==> src/rtl/roll_sequencer.sv <==
// rtl/roll_sequencer.sv - die roll sequencer: entropy gather, rejection sampling, ASCII UART output
module roll_sequencer #(
  parameter int RAND_WIDTH = 8,
  parameter int MAX_RETRY  = 15,
  parameter bit SEND_UART  = 1'b1
) (
  input  logic       clk,
  input  logic       reset_n,
  input  logic       roll_req,
  input  logic [2:0] die_sel,
  input  logic       rand_bit,
  input  logic       rand_valid,
  input  logic       tx_ready,
  output logic       tx_valid,
  output logic [7:0] tx_data,
  output logic [6:0] result,
  output logic       result_valid,
  output logic       busy,
  output logic       err
);

  localparam int CW = $clog2(RAND_WIDTH + 1);
  localparam int RW = $clog2(MAX_RETRY + 1);

  typedef enum logic [3:0] {
    S_IDLE, S_GATHER, S_CHECK, S_REDUCE, S_DIGIT, S_TX_H, S_TX_T, S_TX_O, S_TX_LF
  } state_t;

  state_t                state, state_nxt;
  logic [6:0]            sides;
  logic [8:0]            limit;
  logic [RAND_WIDTH-1:0] sample;
  logic [CW-1:0]         bit_cnt;
  logic [RW-1:0]         retry;
  logic [6:0]            work;
  logic [3:0]            dig_h, dig_t;
  logic                  sample_ok, sample_ge_n, retry_done, last_bit;

  function automatic logic [6:0] die_sides(input logic [2:0] code);
    case (code)
      3'd0:    die_sides = 7'd4;
      3'd1:    die_sides = 7'd6;
      3'd2:    die_sides = 7'd8;
      3'd3:    die_sides = 7'd10;
      3'd4:    die_sides = 7'd12;
      3'd5:    die_sides = 7'd20;
      3'd6:    die_sides = 7'd100;
      default: die_sides = 7'd2;
    endcase
  endfunction

  // Largest multiple of N that fits in 256, so every face is equally likely.
  function automatic logic [8:0] die_limit(input logic [2:0] code);
    case (code)
      3'd1, 3'd4: die_limit = 9'd252;
      3'd3:       die_limit = 9'd250;
      3'd5:       die_limit = 9'd240;
      3'd6:       die_limit = 9'd200;
      default:    die_limit = 9'd256;
    endcase
  endfunction

  assign sample_ok   = 9'(sample) < limit;
  assign sample_ge_n = sample >= RAND_WIDTH'(sides);
  assign retry_done  = retry == RW'(MAX_RETRY - 1);
  assign last_bit    = bit_cnt == CW'(RAND_WIDTH - 1);
  assign busy        = state != S_IDLE;

  always_ff @(posedge clk or negedge reset_n) begin
    if (!reset_n) state <= S_IDLE;
    else          state <= state_nxt;
  end

  always_comb begin
    state_nxt = state;
    tx_valid  = 1'b0;
    tx_data   = 8'h00;
    case (state)
      S_IDLE:   if (roll_req) state_nxt = S_GATHER;
      S_GATHER: if (rand_valid && last_bit) state_nxt = S_CHECK;
      S_CHECK: begin
        if (sample_ok)       state_nxt = S_REDUCE;
        else if (retry_done) state_nxt = S_IDLE;
        else                 state_nxt = S_GATHER;
      end
      S_REDUCE: if (!sample_ge_n) state_nxt = S_DIGIT;
      S_DIGIT: begin
        if (!SEND_UART)          state_nxt = S_IDLE;
        else if (work < 7'd10)   state_nxt = S_TX_H;
      end
      S_TX_H: begin
        tx_valid = 1'b1;
        tx_data  = 8'h30 + {4'h0, dig_h};
        if (tx_ready) state_nxt = S_TX_T;
      end
      S_TX_T: begin
        tx_valid = 1'b1;
        tx_data  = 8'h30 + {4'h0, dig_t};
        if (tx_ready) state_nxt = S_TX_O;
      end
      S_TX_O: begin
        tx_valid = 1'b1;
        tx_data  = 8'h30 + {4'h0, work[3:0]};
        if (tx_ready) state_nxt = S_TX_LF;
      end
      S_TX_LF: begin
        tx_valid = 1'b1;
        tx_data  = 8'h0A;
        if (tx_ready) state_nxt = S_IDLE;
      end
      default: state_nxt = S_IDLE;
    endcase
  end

  always_ff @(posedge clk or negedge reset_n) begin
    if (!reset_n) begin
      sides        <= '0;
      limit        <= '0;
      sample       <= '0;
      bit_cnt      <= '0;
      retry        <= '0;
      work         <= '0;
      dig_h        <= '0;
      dig_t        <= '0;
      result       <= '0;
      result_valid <= 1'b0;
      err          <= 1'b0;
    end else begin
      result_valid <= 1'b0;
      err          <= 1'b0;
      case (state)
        S_IDLE: if (roll_req) begin
          sides   <= die_sides(die_sel);
          limit   <= die_limit(die_sel);
          sample  <= '0;
          bit_cnt <= '0;
          retry   <= '0;
        end
        S_GATHER: if (rand_valid) begin
          sample  <= {sample[RAND_WIDTH-2:0], rand_bit};
          bit_cnt <= bit_cnt + CW'(1);
        end
        S_CHECK: if (!sample_ok) begin
          retry   <= retry + RW'(1);
          bit_cnt <= '0;
          if (retry_done) begin
            err    <= 1'b1;
            result <= '0;
          end
        end
        S_REDUCE: begin
          if (sample_ge_n) begin
            sample <= sample - RAND_WIDTH'(sides);
          end else begin
            result       <= sample[6:0] + 7'd1;
            result_valid <= 1'b1;
            work         <= sample[6:0] + 7'd1;
            dig_h        <= '0;
            dig_t        <= '0;
          end
        end
        // Remainder left in work after the tens pass is the ones digit.
        S_DIGIT: begin
          if (work >= 7'd100) begin
            work  <= work - 7'd100;
            dig_h <= dig_h + 4'd1;
          end else if (work >= 7'd10) begin
            work  <= work - 7'd10;
            dig_t <= dig_t + 4'd1;
          end
        end
        default: ;
      endcase
    end
  end

endmodule

==> config.mk <==
export PLATFORM = ihp-sg13g2
export DESIGN_NAME = roll_sequencer
export DESIGN_NICKNAME = d
export VERILOG_FILES = /design/src/rtl/roll_sequencer.sv
export SDC_FILE = /design/constraint.sdc
export NUM_CORES = 1
export LEC_CHECK = 0
export ABC_AREA = 1
export BUFFER_PORTS_ARGS = -buffer_cell sg13g2_buf_2
export CORE_ASPECT_RATIO = 1.75
export CORE_UTILIZATION = 60
export DETAILED_ROUTE_END_ITERATION = 8
export GPL_TIMING_DRIVEN = 1
export PLACE_DENSITY = 0.83
export SYNTH_ARGS = -nofsm -noshare
export SYNTH_HDL_FRONTEND = slang
export SYNTH_SLANG_ARGS = --single-unit
==> constraint.sdc <==
create_clock -name clk -period 1.5 [get_ports clk]
set_input_delay 0.3 -clock clk [delete_from_list [all_inputs] [get_ports clk]]
set_output_delay 0.3 -clock clk [all_outputs]
set_load 0.05 [all_outputs]
==> flow_metrics.tcl, run 1 <==
set metrics [dict create \
    post-route-period-util 0.954 \
    metal3_usage 0.102 \
    grt_max_degree 9 \
    fillers 476 \
    first_pass_iters 4 \
    synthFlopType "dfrbpq_1" \
    synth_cell_types 29 \
    postRouteAntennaNets 0 \
    crit_path_max_fanout 4 \
    clock-sinks 55 \
    die_y_um 167 \
    vias_per_cell 6.10 \
    drcViolationCount 0 \
    ir_drop_mv 12.5 \
    num_vias 3231 \
    cts_buffers 9 \
    fin_area_um2 6780 \
    start_util 0.624 \
    die_area_um2 18500 \
    antenna_cells 0 \
    rrSetupSlack_ns 0.09 \
    port_buffers 25 \
    clockBufferDepth 2 \
    worst_slew_pin_slew_ns 0.262 \
    final.min_clock_period_ns 1.43 \
    final_common_cell "nand2_1" \
    area_growth_pct 13.0 \
    final_cell_mix "nand2_1, inv_1, dfrbpq_1" \
    hold_violations 0 \
    cp.required_ns 1.20 \
    io_pins 28 \
    worstPathArrival_ns 1.13 \
    root_buffer "buf_4" \
    n_tap_cell 0 \
    worstSetupEndpointType "primary output" \
    finalSetupViolCount 0 \
    start_kind "flop" \
    clk_pin_slew_worst_paths_ns 0.05 \
    grt.total_usage 0.0858 \
    grt_pass1_vias 2896 \
    fp.coreArea_um2 9620 \
    drt_iter0_drc 210 \
    drv_slew 0 \
    yosys_warnings 1 \
    place.gp.congestion 0.476 \
    hold_path_class "input pin to flop" \
    finClkSkew_ns 0.00628 \
    rsz0062_at_grt "yes" \
    die_x_um 111 \
    synth_top_cell_by_area "dfrbpq_1" \
    postLayoutCoreUtil 0.705 \
    antenna_found_initial 0 \
    drv_fanout 0 \
    ys_seq_area_frac 0.449 \
    outcome "finished clean" \
    grt_overflow_total 0 \
    place_area_um2 6430 \
    htreeDepth 3 \
    max_freq_mhz 699 \
    grt_first_pass_wirelength_um 17900 \
    slew_headroom 0.896 \
    dp_hpwl_um 8880 \
    nets 540 \
    p_leak_nw 211 \
    post_synth.cell_area_avg_um2 13.3 \
    grt-busiest-layer "Metal2" \
    rows 34 \
    cap_violations 0 \
    multi_input_area_um2 2910 \
    path_class "flop to primary output" \
    yosys-top-cells-area "dfrbpq_1, nand2_1, o21ai_1" \
    avgRoutedWirePerCell_um 21.1 \
    layout.area.seq_um2 2700 \
    syn-cell-area_um2 6000 \
    ys_ff_latch 55 \
    grt_util_metal2 0.260 \
    cts_tree "built" \
    wl_um 11200 \
    synth_top_cell_area_share 0.449 \
    drive_above_1_share 0.162 \
    synthCells 452 \
    power_density_nw_per_um2 861 \
    grt_use_metal4 0.000769 \
    clkLatencyLatePin_ns 0.24 \
]
[state kept, by name, summed over array words and instances, names as in the netlist]
name,cells
bit_cnt,4
work,7
dig_t,4
result_valid,1
limit,6
retry,4
err,1
dig_h,4
state,4
result,7
sample,8
sides,5
[layout make-up]
class                   instances  share of cell area
multi-input cells             324               0.430
tie cells                       2             0.00214
clock buffers                   9              0.0193
flip-flops and latches         55               0.398
clock inverters                 1            0.000803
inverters                      64              0.0530
repair buffers                 75              0.0968
[timing repair]
| item | CTS | global route |
|---|---|---|
| setup buffers | 1 | 12 |
| pin swaps | 0 | 5 |
| resized for setup | 3 | 22 |
| hold buffers | 0 | 0 |
| endpoints found under the setup margin | 10 | 35 |
[metrics by stage]
stage / hold slack [ns] / power (mW) / setup WS (ns) / cells / TNS [ns]
after detailed placement: 0.277 / 5.10 / -0.00859 / 507 / -0.00859
after global placement: 0.276 / 5.02 / 0.0988 / 507 / 0
after CTS: 0.233 / 5.63 / 0.0233 / 518 / 0
final: 0.244 / 5.84 / 0.0696 / 530 / 0
after global routing: 0.222 / 6.21 / -0.0166 / 530 / -0.0657
after floorplan: 0.266 / 4.52 / 0.0705 / 453 / 0
[cell usage after synthesis (2+ instances only)]
master	n
nor2b_1	5
and2_1	3
nor2_1	46
a21oi_2	2
nand3_1	30
xnor2_1	11
a21oi_1	37
nand2b_1	8
xor2_1	3
nor2_2	4
buf_1	5
o21ai_1	44
nand4_1	3
inv_1	61
nand2_1	94
dfrbpq_1	55
nor3_1	8
nor2b_2	2
nand2_2	11
a22oi_1	5
nand3b_1	5
buf_8	2
inv_2	2
[critical path, stage by stage, from the launching register on]
cell	delay [ns]
dfrbpq_2	0.22
inv_1	0.04
nor2_1	0.10
buf_1	0.13
and2_1	0.14
a21oi_1	0.08
nand2_1	0.05
buf_2	0.14
[metal layers]
layer	vias to the layer above	part of all wire	routed length (um)
Metal5	-	0.0024	27
Metal1	1650	-	-
Metal3	155	0.35	3900
Metal4	3	0.082	916
Metal2	1423	0.57	6350
[report_power, final]
part	switching, mW	total [mW]	internal, mW
clock network	0.294	0.517	0.223
logic	1.57	2.47	0.898
registers	0.217	2.85	2.63
total	2.08	5.84	3.76
[logic make-up (layout without fill, tap and decap cells)]
kind of cell	after synthesis	after routing	share of synthesized area
buffers and inverters	72	149	0.0759
AOI/OAI and AO/OA	89	89	0.138
and+or+nand+nor	221	221	0.302
xor gates and xnor gates	14	14	0.0339
DFF	55	55	0.449
other	1	2	0.00121
[path summary, 6_finish.rpt]
kind / startpoint / to / cells past startpoint
min in group asynchronous: reset_n / retry[3] / 1
setup / recovery: state[2] / tx_data[3] / 7
hold / removal: rand_bit / sample[0] / 3
hold reg to reg: result[0] / result[0] / 2
max in group asynchronous: reset_n / dig_h[2] / 3
setup reg to reg: sides[2] / dig_t[2] / 14
Power figures use the tool's default switching activity.
==> inputs of run 2 (changes only) <==
--- a/config.mk
+++ b/config.mk
@@ -8,10 +8,11 @@
 export ABC_AREA = 1
 export BUFFER_PORTS_ARGS = -buffer_cell sg13g2_buf_2
 export CORE_ASPECT_RATIO = 1.75
-export CORE_UTILIZATION = 60
+export CORE_UTILIZATION = 30
 export DETAILED_ROUTE_END_ITERATION = 8
 export GPL_TIMING_DRIVEN = 1
-export PLACE_DENSITY = 0.83
+export PLACE_DENSITY = 0.47
+export SLEW_MARGIN = 30
 export SYNTH_ARGS = -nofsm -noshare
 export SYNTH_HDL_FRONTEND = slang
 export SYNTH_SLANG_ARGS = --single-unit
==> run 2 against run 1 <==
Compared with the run above: highest routed layer is now Metal4; critical endpoint unchanged; sequential power hardly changed; routed wire length increased by 9.9%; die area up 70%; combinational power is 6% higher; clock skew decreased by 0.0034 ns; fmax up 0.72%; final cell count is 2.8% higher; setup slack improved by 0.010 ns; sequential cell count did not move; via count down 3.3%; first-iteration DRC count is 32% lower; sequential share of layout area decreased by 1.6 points.
==> flow_metrics.tcl, run 2 (synthesized netlist as in run 1, its figures left out) <==
set metrics [dict create \
    vias_per_cell 5.73 \
    start_kind "flop" \
    p_total_mw 6.27 \
    outcome "finished clean" \
    clockBufferDepth 2 \
    fp.coreArea_um2 19700 \
    hold_path_class "flop to flop" \
    cts_buffers 9 \
    avgRoutedWirePerCell_um 22.6 \
    final_common_cell "nand2_1" \
    grt_max_degree 9 \
    start_util 0.304 \
    die_y_um 222 \
    place.gp.congestion 0.470 \
    num_vias 3125 \
    top_regs "sample (8), result (7), work (7)" \
    clkLatencyLatePin_ns 0.18 \
    p_leak_nw 812 \
    clk_pin_slew_worst_paths_ns 0.03 \
    rsz0062_at_grt "yes" \
    htreeDepth 3 \
    top_register "sample" \
    final.min_clock_period_ns 1.42 \
    drt_iter0_drc 142 \
    final_cell_mix "nand2_1, inv_1, dfrbpq_1" \
    fin_setup_tns_ns 0 \
    finalSetupViolCount 0 \
    worst_slew_pin_slew_ns 0.271 \
    antenna_found_initial 0 \
    dp_hpwl_um 9980 \
    finClkSkew_ns 0.00292 \
    postRouteAntennaNets 0 \
    drv_fanout 0 \
    place_area_um2 6500 \
    hold_violations 0 \
    crit_path_max_fanout 4 \
    wl_metal2_um 7500 \
    cp.required_ns 1.20 \
    first_pass_iters 4 \
    wl_metal4_um 320 \
    drcViolationCount 0 \
    area_growth_pct 17.7 \
    rows 49 \
    grt.total_usage 0.0544 \
    fillers 1341 \
    drv_slew 0 \
    die_area_um2 31500 \
    wl_um 12300 \
    clock-sinks 55 \
    grt_overflow_total 0 \
    slew_headroom 0.892 \
    ir_drop_mv 8.88 \
    io_pins 28 \
    worstSetupEndpointType "primary output" \
    die_x_um 142 \
    port_buffers 25 \
    largest_reg_flops 8 \
    path_class "flop to primary output" \
    cap_violations 0 \
    grt_pass1_vias 2998 \
    drive_above_1_share 0.189 \
    power_density_nw_per_um2 888 \
    cts_tree "built" \
    antenna_cells 0 \
    worstPathArrival_ns 1.12 \
    nets 555 \
    n_tap_cell 0 \
    max_freq_mhz 704 \
    grt_first_pass_wirelength_um 19100 \
    post-route-period-util 0.947 \
    metal3_wirelength_um 4490 \
    fin_area_um2 7060 \
    root_buffer "buf_8" \
]
run 2: changes by cell type in the layout (fill, tap and decap cells not counted), sizes merged:
cell	change
buf	+15
run 2: path summary, 6_finish.rpt:
kind / start / endpoint / slack, ns / cells past startpoint
worst min register to register: result[4] / result[4] / 0.28 / 2
worst min-delay path: result[4] / result[4] / 0.28 / 2
worst max register to register: sample[3] / dig_h[0] / 0.10 / 13
worst max-delay path: state[2] / tx_data[3] / 0.08 / 7
min in group asynchronous: reset_n / sample[2] / 0.33 / 1
max in group asynchronous: reset_n / work[1] / 0.69 / 3
run 2: stage by stage:
stage | hold slack (ns) | setup WS [ns] | utilization | instances
detailed placement | 0.279 | -0.0166 | 0.329 | 515
global placement | 0.276 | 0.0448 | 0.329 | 515
floorplan | 0.266 | 0.0705 | - | 453
global route | 0.290 | -0.0486 | 0.358 | 545
CTS | 0.289 | 0.00490 | 0.341 | 527
finish | 0.285 | 0.0798 | 0.358 | 545
run 2: what timing repair did:
action,CTS,global route
resized for setup,1,38
endpoints found under the setup margin,16,38
hold buffers,0,0
pin swaps,0,14
setup buffers,2,18
run 2: final cells by class:
cell class	instances	area (um2)	area share
clock inverter	1	5.44	0.000771
clock buffer	9	212	0.0301
timing repair buffer	90	804	0.114
inverter	64	361	0.0511
tie	2	14.5	0.00206
sequential	55	2700	0.382
multi-input combinational	324	2960	0.420
run 2: critical path, stage by stage (launching register included):
cell	delay, ns
dfrbpq_1	0.23
inv_1	0.05
nor2_1	0.10
inv_2	0.08
nor3_2	0.17
a22oi_1	0.11
nand2_1	0.05
buf_2	0.15
run 2: report_power, final:
part	internal, mW	switching (mW)
clock network	0.444	0.358
logic	1.01	1.60
registers	2.64	0.211
total	4.10	2.17
run 2: layer usage:
layer / global-route usage / share of wire
Metal5: 0 / 0
Metal4: 0 / 0.026
Metal3: 0.0731 / 0.36
Metal2: 0.153 / 0.61
==> inputs of run 3 (changes only) <==
--- a/config.mk
+++ b/config.mk
@@ -9,6 +9,7 @@
 export BUFFER_PORTS_ARGS = -buffer_cell sg13g2_buf_2
 export CORE_ASPECT_RATIO = 1.75
 export CORE_UTILIZATION = 30
+export CTS_BUF_LIST = sg13g2_buf_16
 export DETAILED_ROUTE_END_ITERATION = 8
 export GPL_TIMING_DRIVEN = 1
 export PLACE_DENSITY = 0.47
==> run 3 against run 2 <==
Compared with the run above: die area stayed put; clock skew hardly changed; sequential cell count stayed put; highest routed layer unchanged; non-clock buffer count is 7 lower; critical path depth stayed put; combinational power is 4% lower; critical path type unchanged.
==> flow_metrics.tcl, run 3 (synthesized netlist as in run 1, its figures left out) <==
set metrics [dict create \
    worst_slew_pin_slew_ns 0.273 \
    die_area_um2 31500 \
    final_cell_mix "nand2_1, inv_1, dfrbpq_1" \
    cts_buffers 9 \
    crit_path_max_fanout 4 \
    finClkSkew_ns 0.00272 \
    clock-sinks 55 \
    postRouteAntennaNets 0 \
    clockBufferDepth 2 \
    clkLatencyLatePin_ns 0.17 \
    r2r_cells 16 \
    finalSetupViolCount 0 \
    fin_setup_tns_ns 0 \
    worstSetupPathDepth 7 \
    crit_path_top_delay_cell "dfrbpq_1" \
    drv_slew 0 \
    io_pins 28 \
    critPathLaunch "state[2]" \
    p_leak_nw 814 \
    top_register "sample" \
    final_common_cell "nand2_1" \
    grt_overflow_total 0 \
    min_path_cells 2 \
    grt_first_pass_wirelength_um 19100 \
    drv_fanout 0 \
    num_vias 3089 \
    p_total_mw 6.66 \
    pwr-share-clk 0.195 \
    hold_path_class "flop to flop" \
    vias_per_cell 5.74 \
    max_freq_mhz 716 \
    hold_ws_ns 0.281 \
    nets 548 \
    grt-busiest-layer "Metal2" \
    area_growth_pct 19.0 \
    htreeDepth 3 \
    port_buffers 25 \
    rrSetupSlack_ns 0.11 \
    die_x_um 142 \
    root_buffer "buf_16" \
    pwr-share-seq 0.427 \
    grt_pass1_vias 3012 \
    clk_pin_slew_worst_paths_ns 0.02 \
    switching_share 0.328 \
    postLayoutSetupSlackWorst_ns 0.104 \
    instances_no_fill 538 \
    fp.coreArea_um2 19700 \
    hold_start "result[2]" \
    top_regs "sample (8), result (7), work (7)" \
    cts_hold_buffers 0 \
    dp_hpwl_um 9980 \
    first_pass_iters 4 \
    hold_violations 0 \
    worstSetupEndpointType "primary output" \
    grt_util_metal2 0.151 \
    r2r_start "sample[2]" \
    worstPathArrival_ns 1.10 \
    start_util 0.304 \
    metal3_usage 0.0737 \
    postLayoutCoreUtil 0.362 \
    cap_violations 0 \
    place.gp.congestion 0.470 \
    path_cells "inv_1, nor2_1, inv_1, nor3_2, a22oi_1, nand2_1, buf_2" \
    grt_max_degree 9 \
    avgRoutedWirePerCell_um 22.6 \
    grt_use_metal4 0.00262 \
    power.switching_mw 2.19 \
    p_int_mw 4.47 \
    outcome "finished clean" \
    antenna_found_initial 0 \
    fin_area_um2 7140 \
    grt.total_usage 0.0545 \
    antenna_cells 0 \
    cts_tree "built" \
    pre_cts_ws_ns -0.0166 \
    rows 49 \
    drcViolationCount 0 \
    path_common_cell "inv_1" \
    final.min_clock_period_ns 1.40 \
    drive_above_1_share 0.158 \
    ir_drop_mv 14.3 \
    cp.required_ns 1.20 \
    rsz0062_at_grt "yes" \
    slew_headroom 0.891 \
    dp.cells 515 \
    largest_reg_flops 8 \
    post-route-period-util 0.931 \
    drt_iter0_drc 132 \
    fillers 1328 \
    path_class "flop to primary output" \
    power_frac_comb 0.378 \
    power_density_nw_per_um2 933 \
    place_area_um2 6500 \
    die_y_um 222 \
    critPathBufInv 3 \
    wl_um 12200 \
    start_kind "flop" \
    critPathTopFamily "buffers and inverters" \
    n_tap_cell 0 \
    slowest_delay_ns 0.23 \
]
==> run 3: layer usage <==
layer / vias up / wire [um]
Metal1: 1673 / -
Metal2: 1345 / 7050
Metal3: 71 / 4450
Metal4: 0 / 665
Metal5: - / 0
==> run 3: tightest hold or removal path, delay by kind of cell, from the launching register on <==
kind	cells	cell delay (ns)
flops	1	0.17
simple gates	2	0.07
==> run 3: what timing repair did <==
action	4_1_cts	5_1_grt
setup buffers	2	11
pin swaps	0	8
resized for setup	1	21
setup endpoints to repair	9	35
endpoints found under the hold margin	0	0
==> run 3: path summary, 6_finish.rpt <==
check / end
worst max-delay path: tx_data[1]
worst min-delay path: result[2]
worst max register to register: dig_h[1]
worst min register to register: result[2]
max in group asynchronous: work[1]
min in group asynchronous: limit[2]
==> run 3: final cells by class <==
type / instances / area, um2 / share of cell area
clock buffer: 9 / 408 / 0.0572
clock inverter: 1 / 5.44 / 0.000762
inverter: 64 / 359 / 0.0503
multi-input combinational: 324 / 2920 / 0.409
sequential: 55 / 2700 / 0.378
tie: 2 / 14.5 / 0.00203
timing repair buffer: 83 / 737 / 0.103
==> run 3: power groups by stage <==
stage          registers (mW)  clock network (mW)  logic (mW)
6_report                 2.85                1.30        2.52
4_1_cts                  2.84                1.33        2.35
3_5_place_dp             2.86                   0        2.34
2_1_floorplan            2.91                   0        1.60
5_1_grt                  2.89                1.39        2.83
3_3_place_gp             2.86                   0        2.33
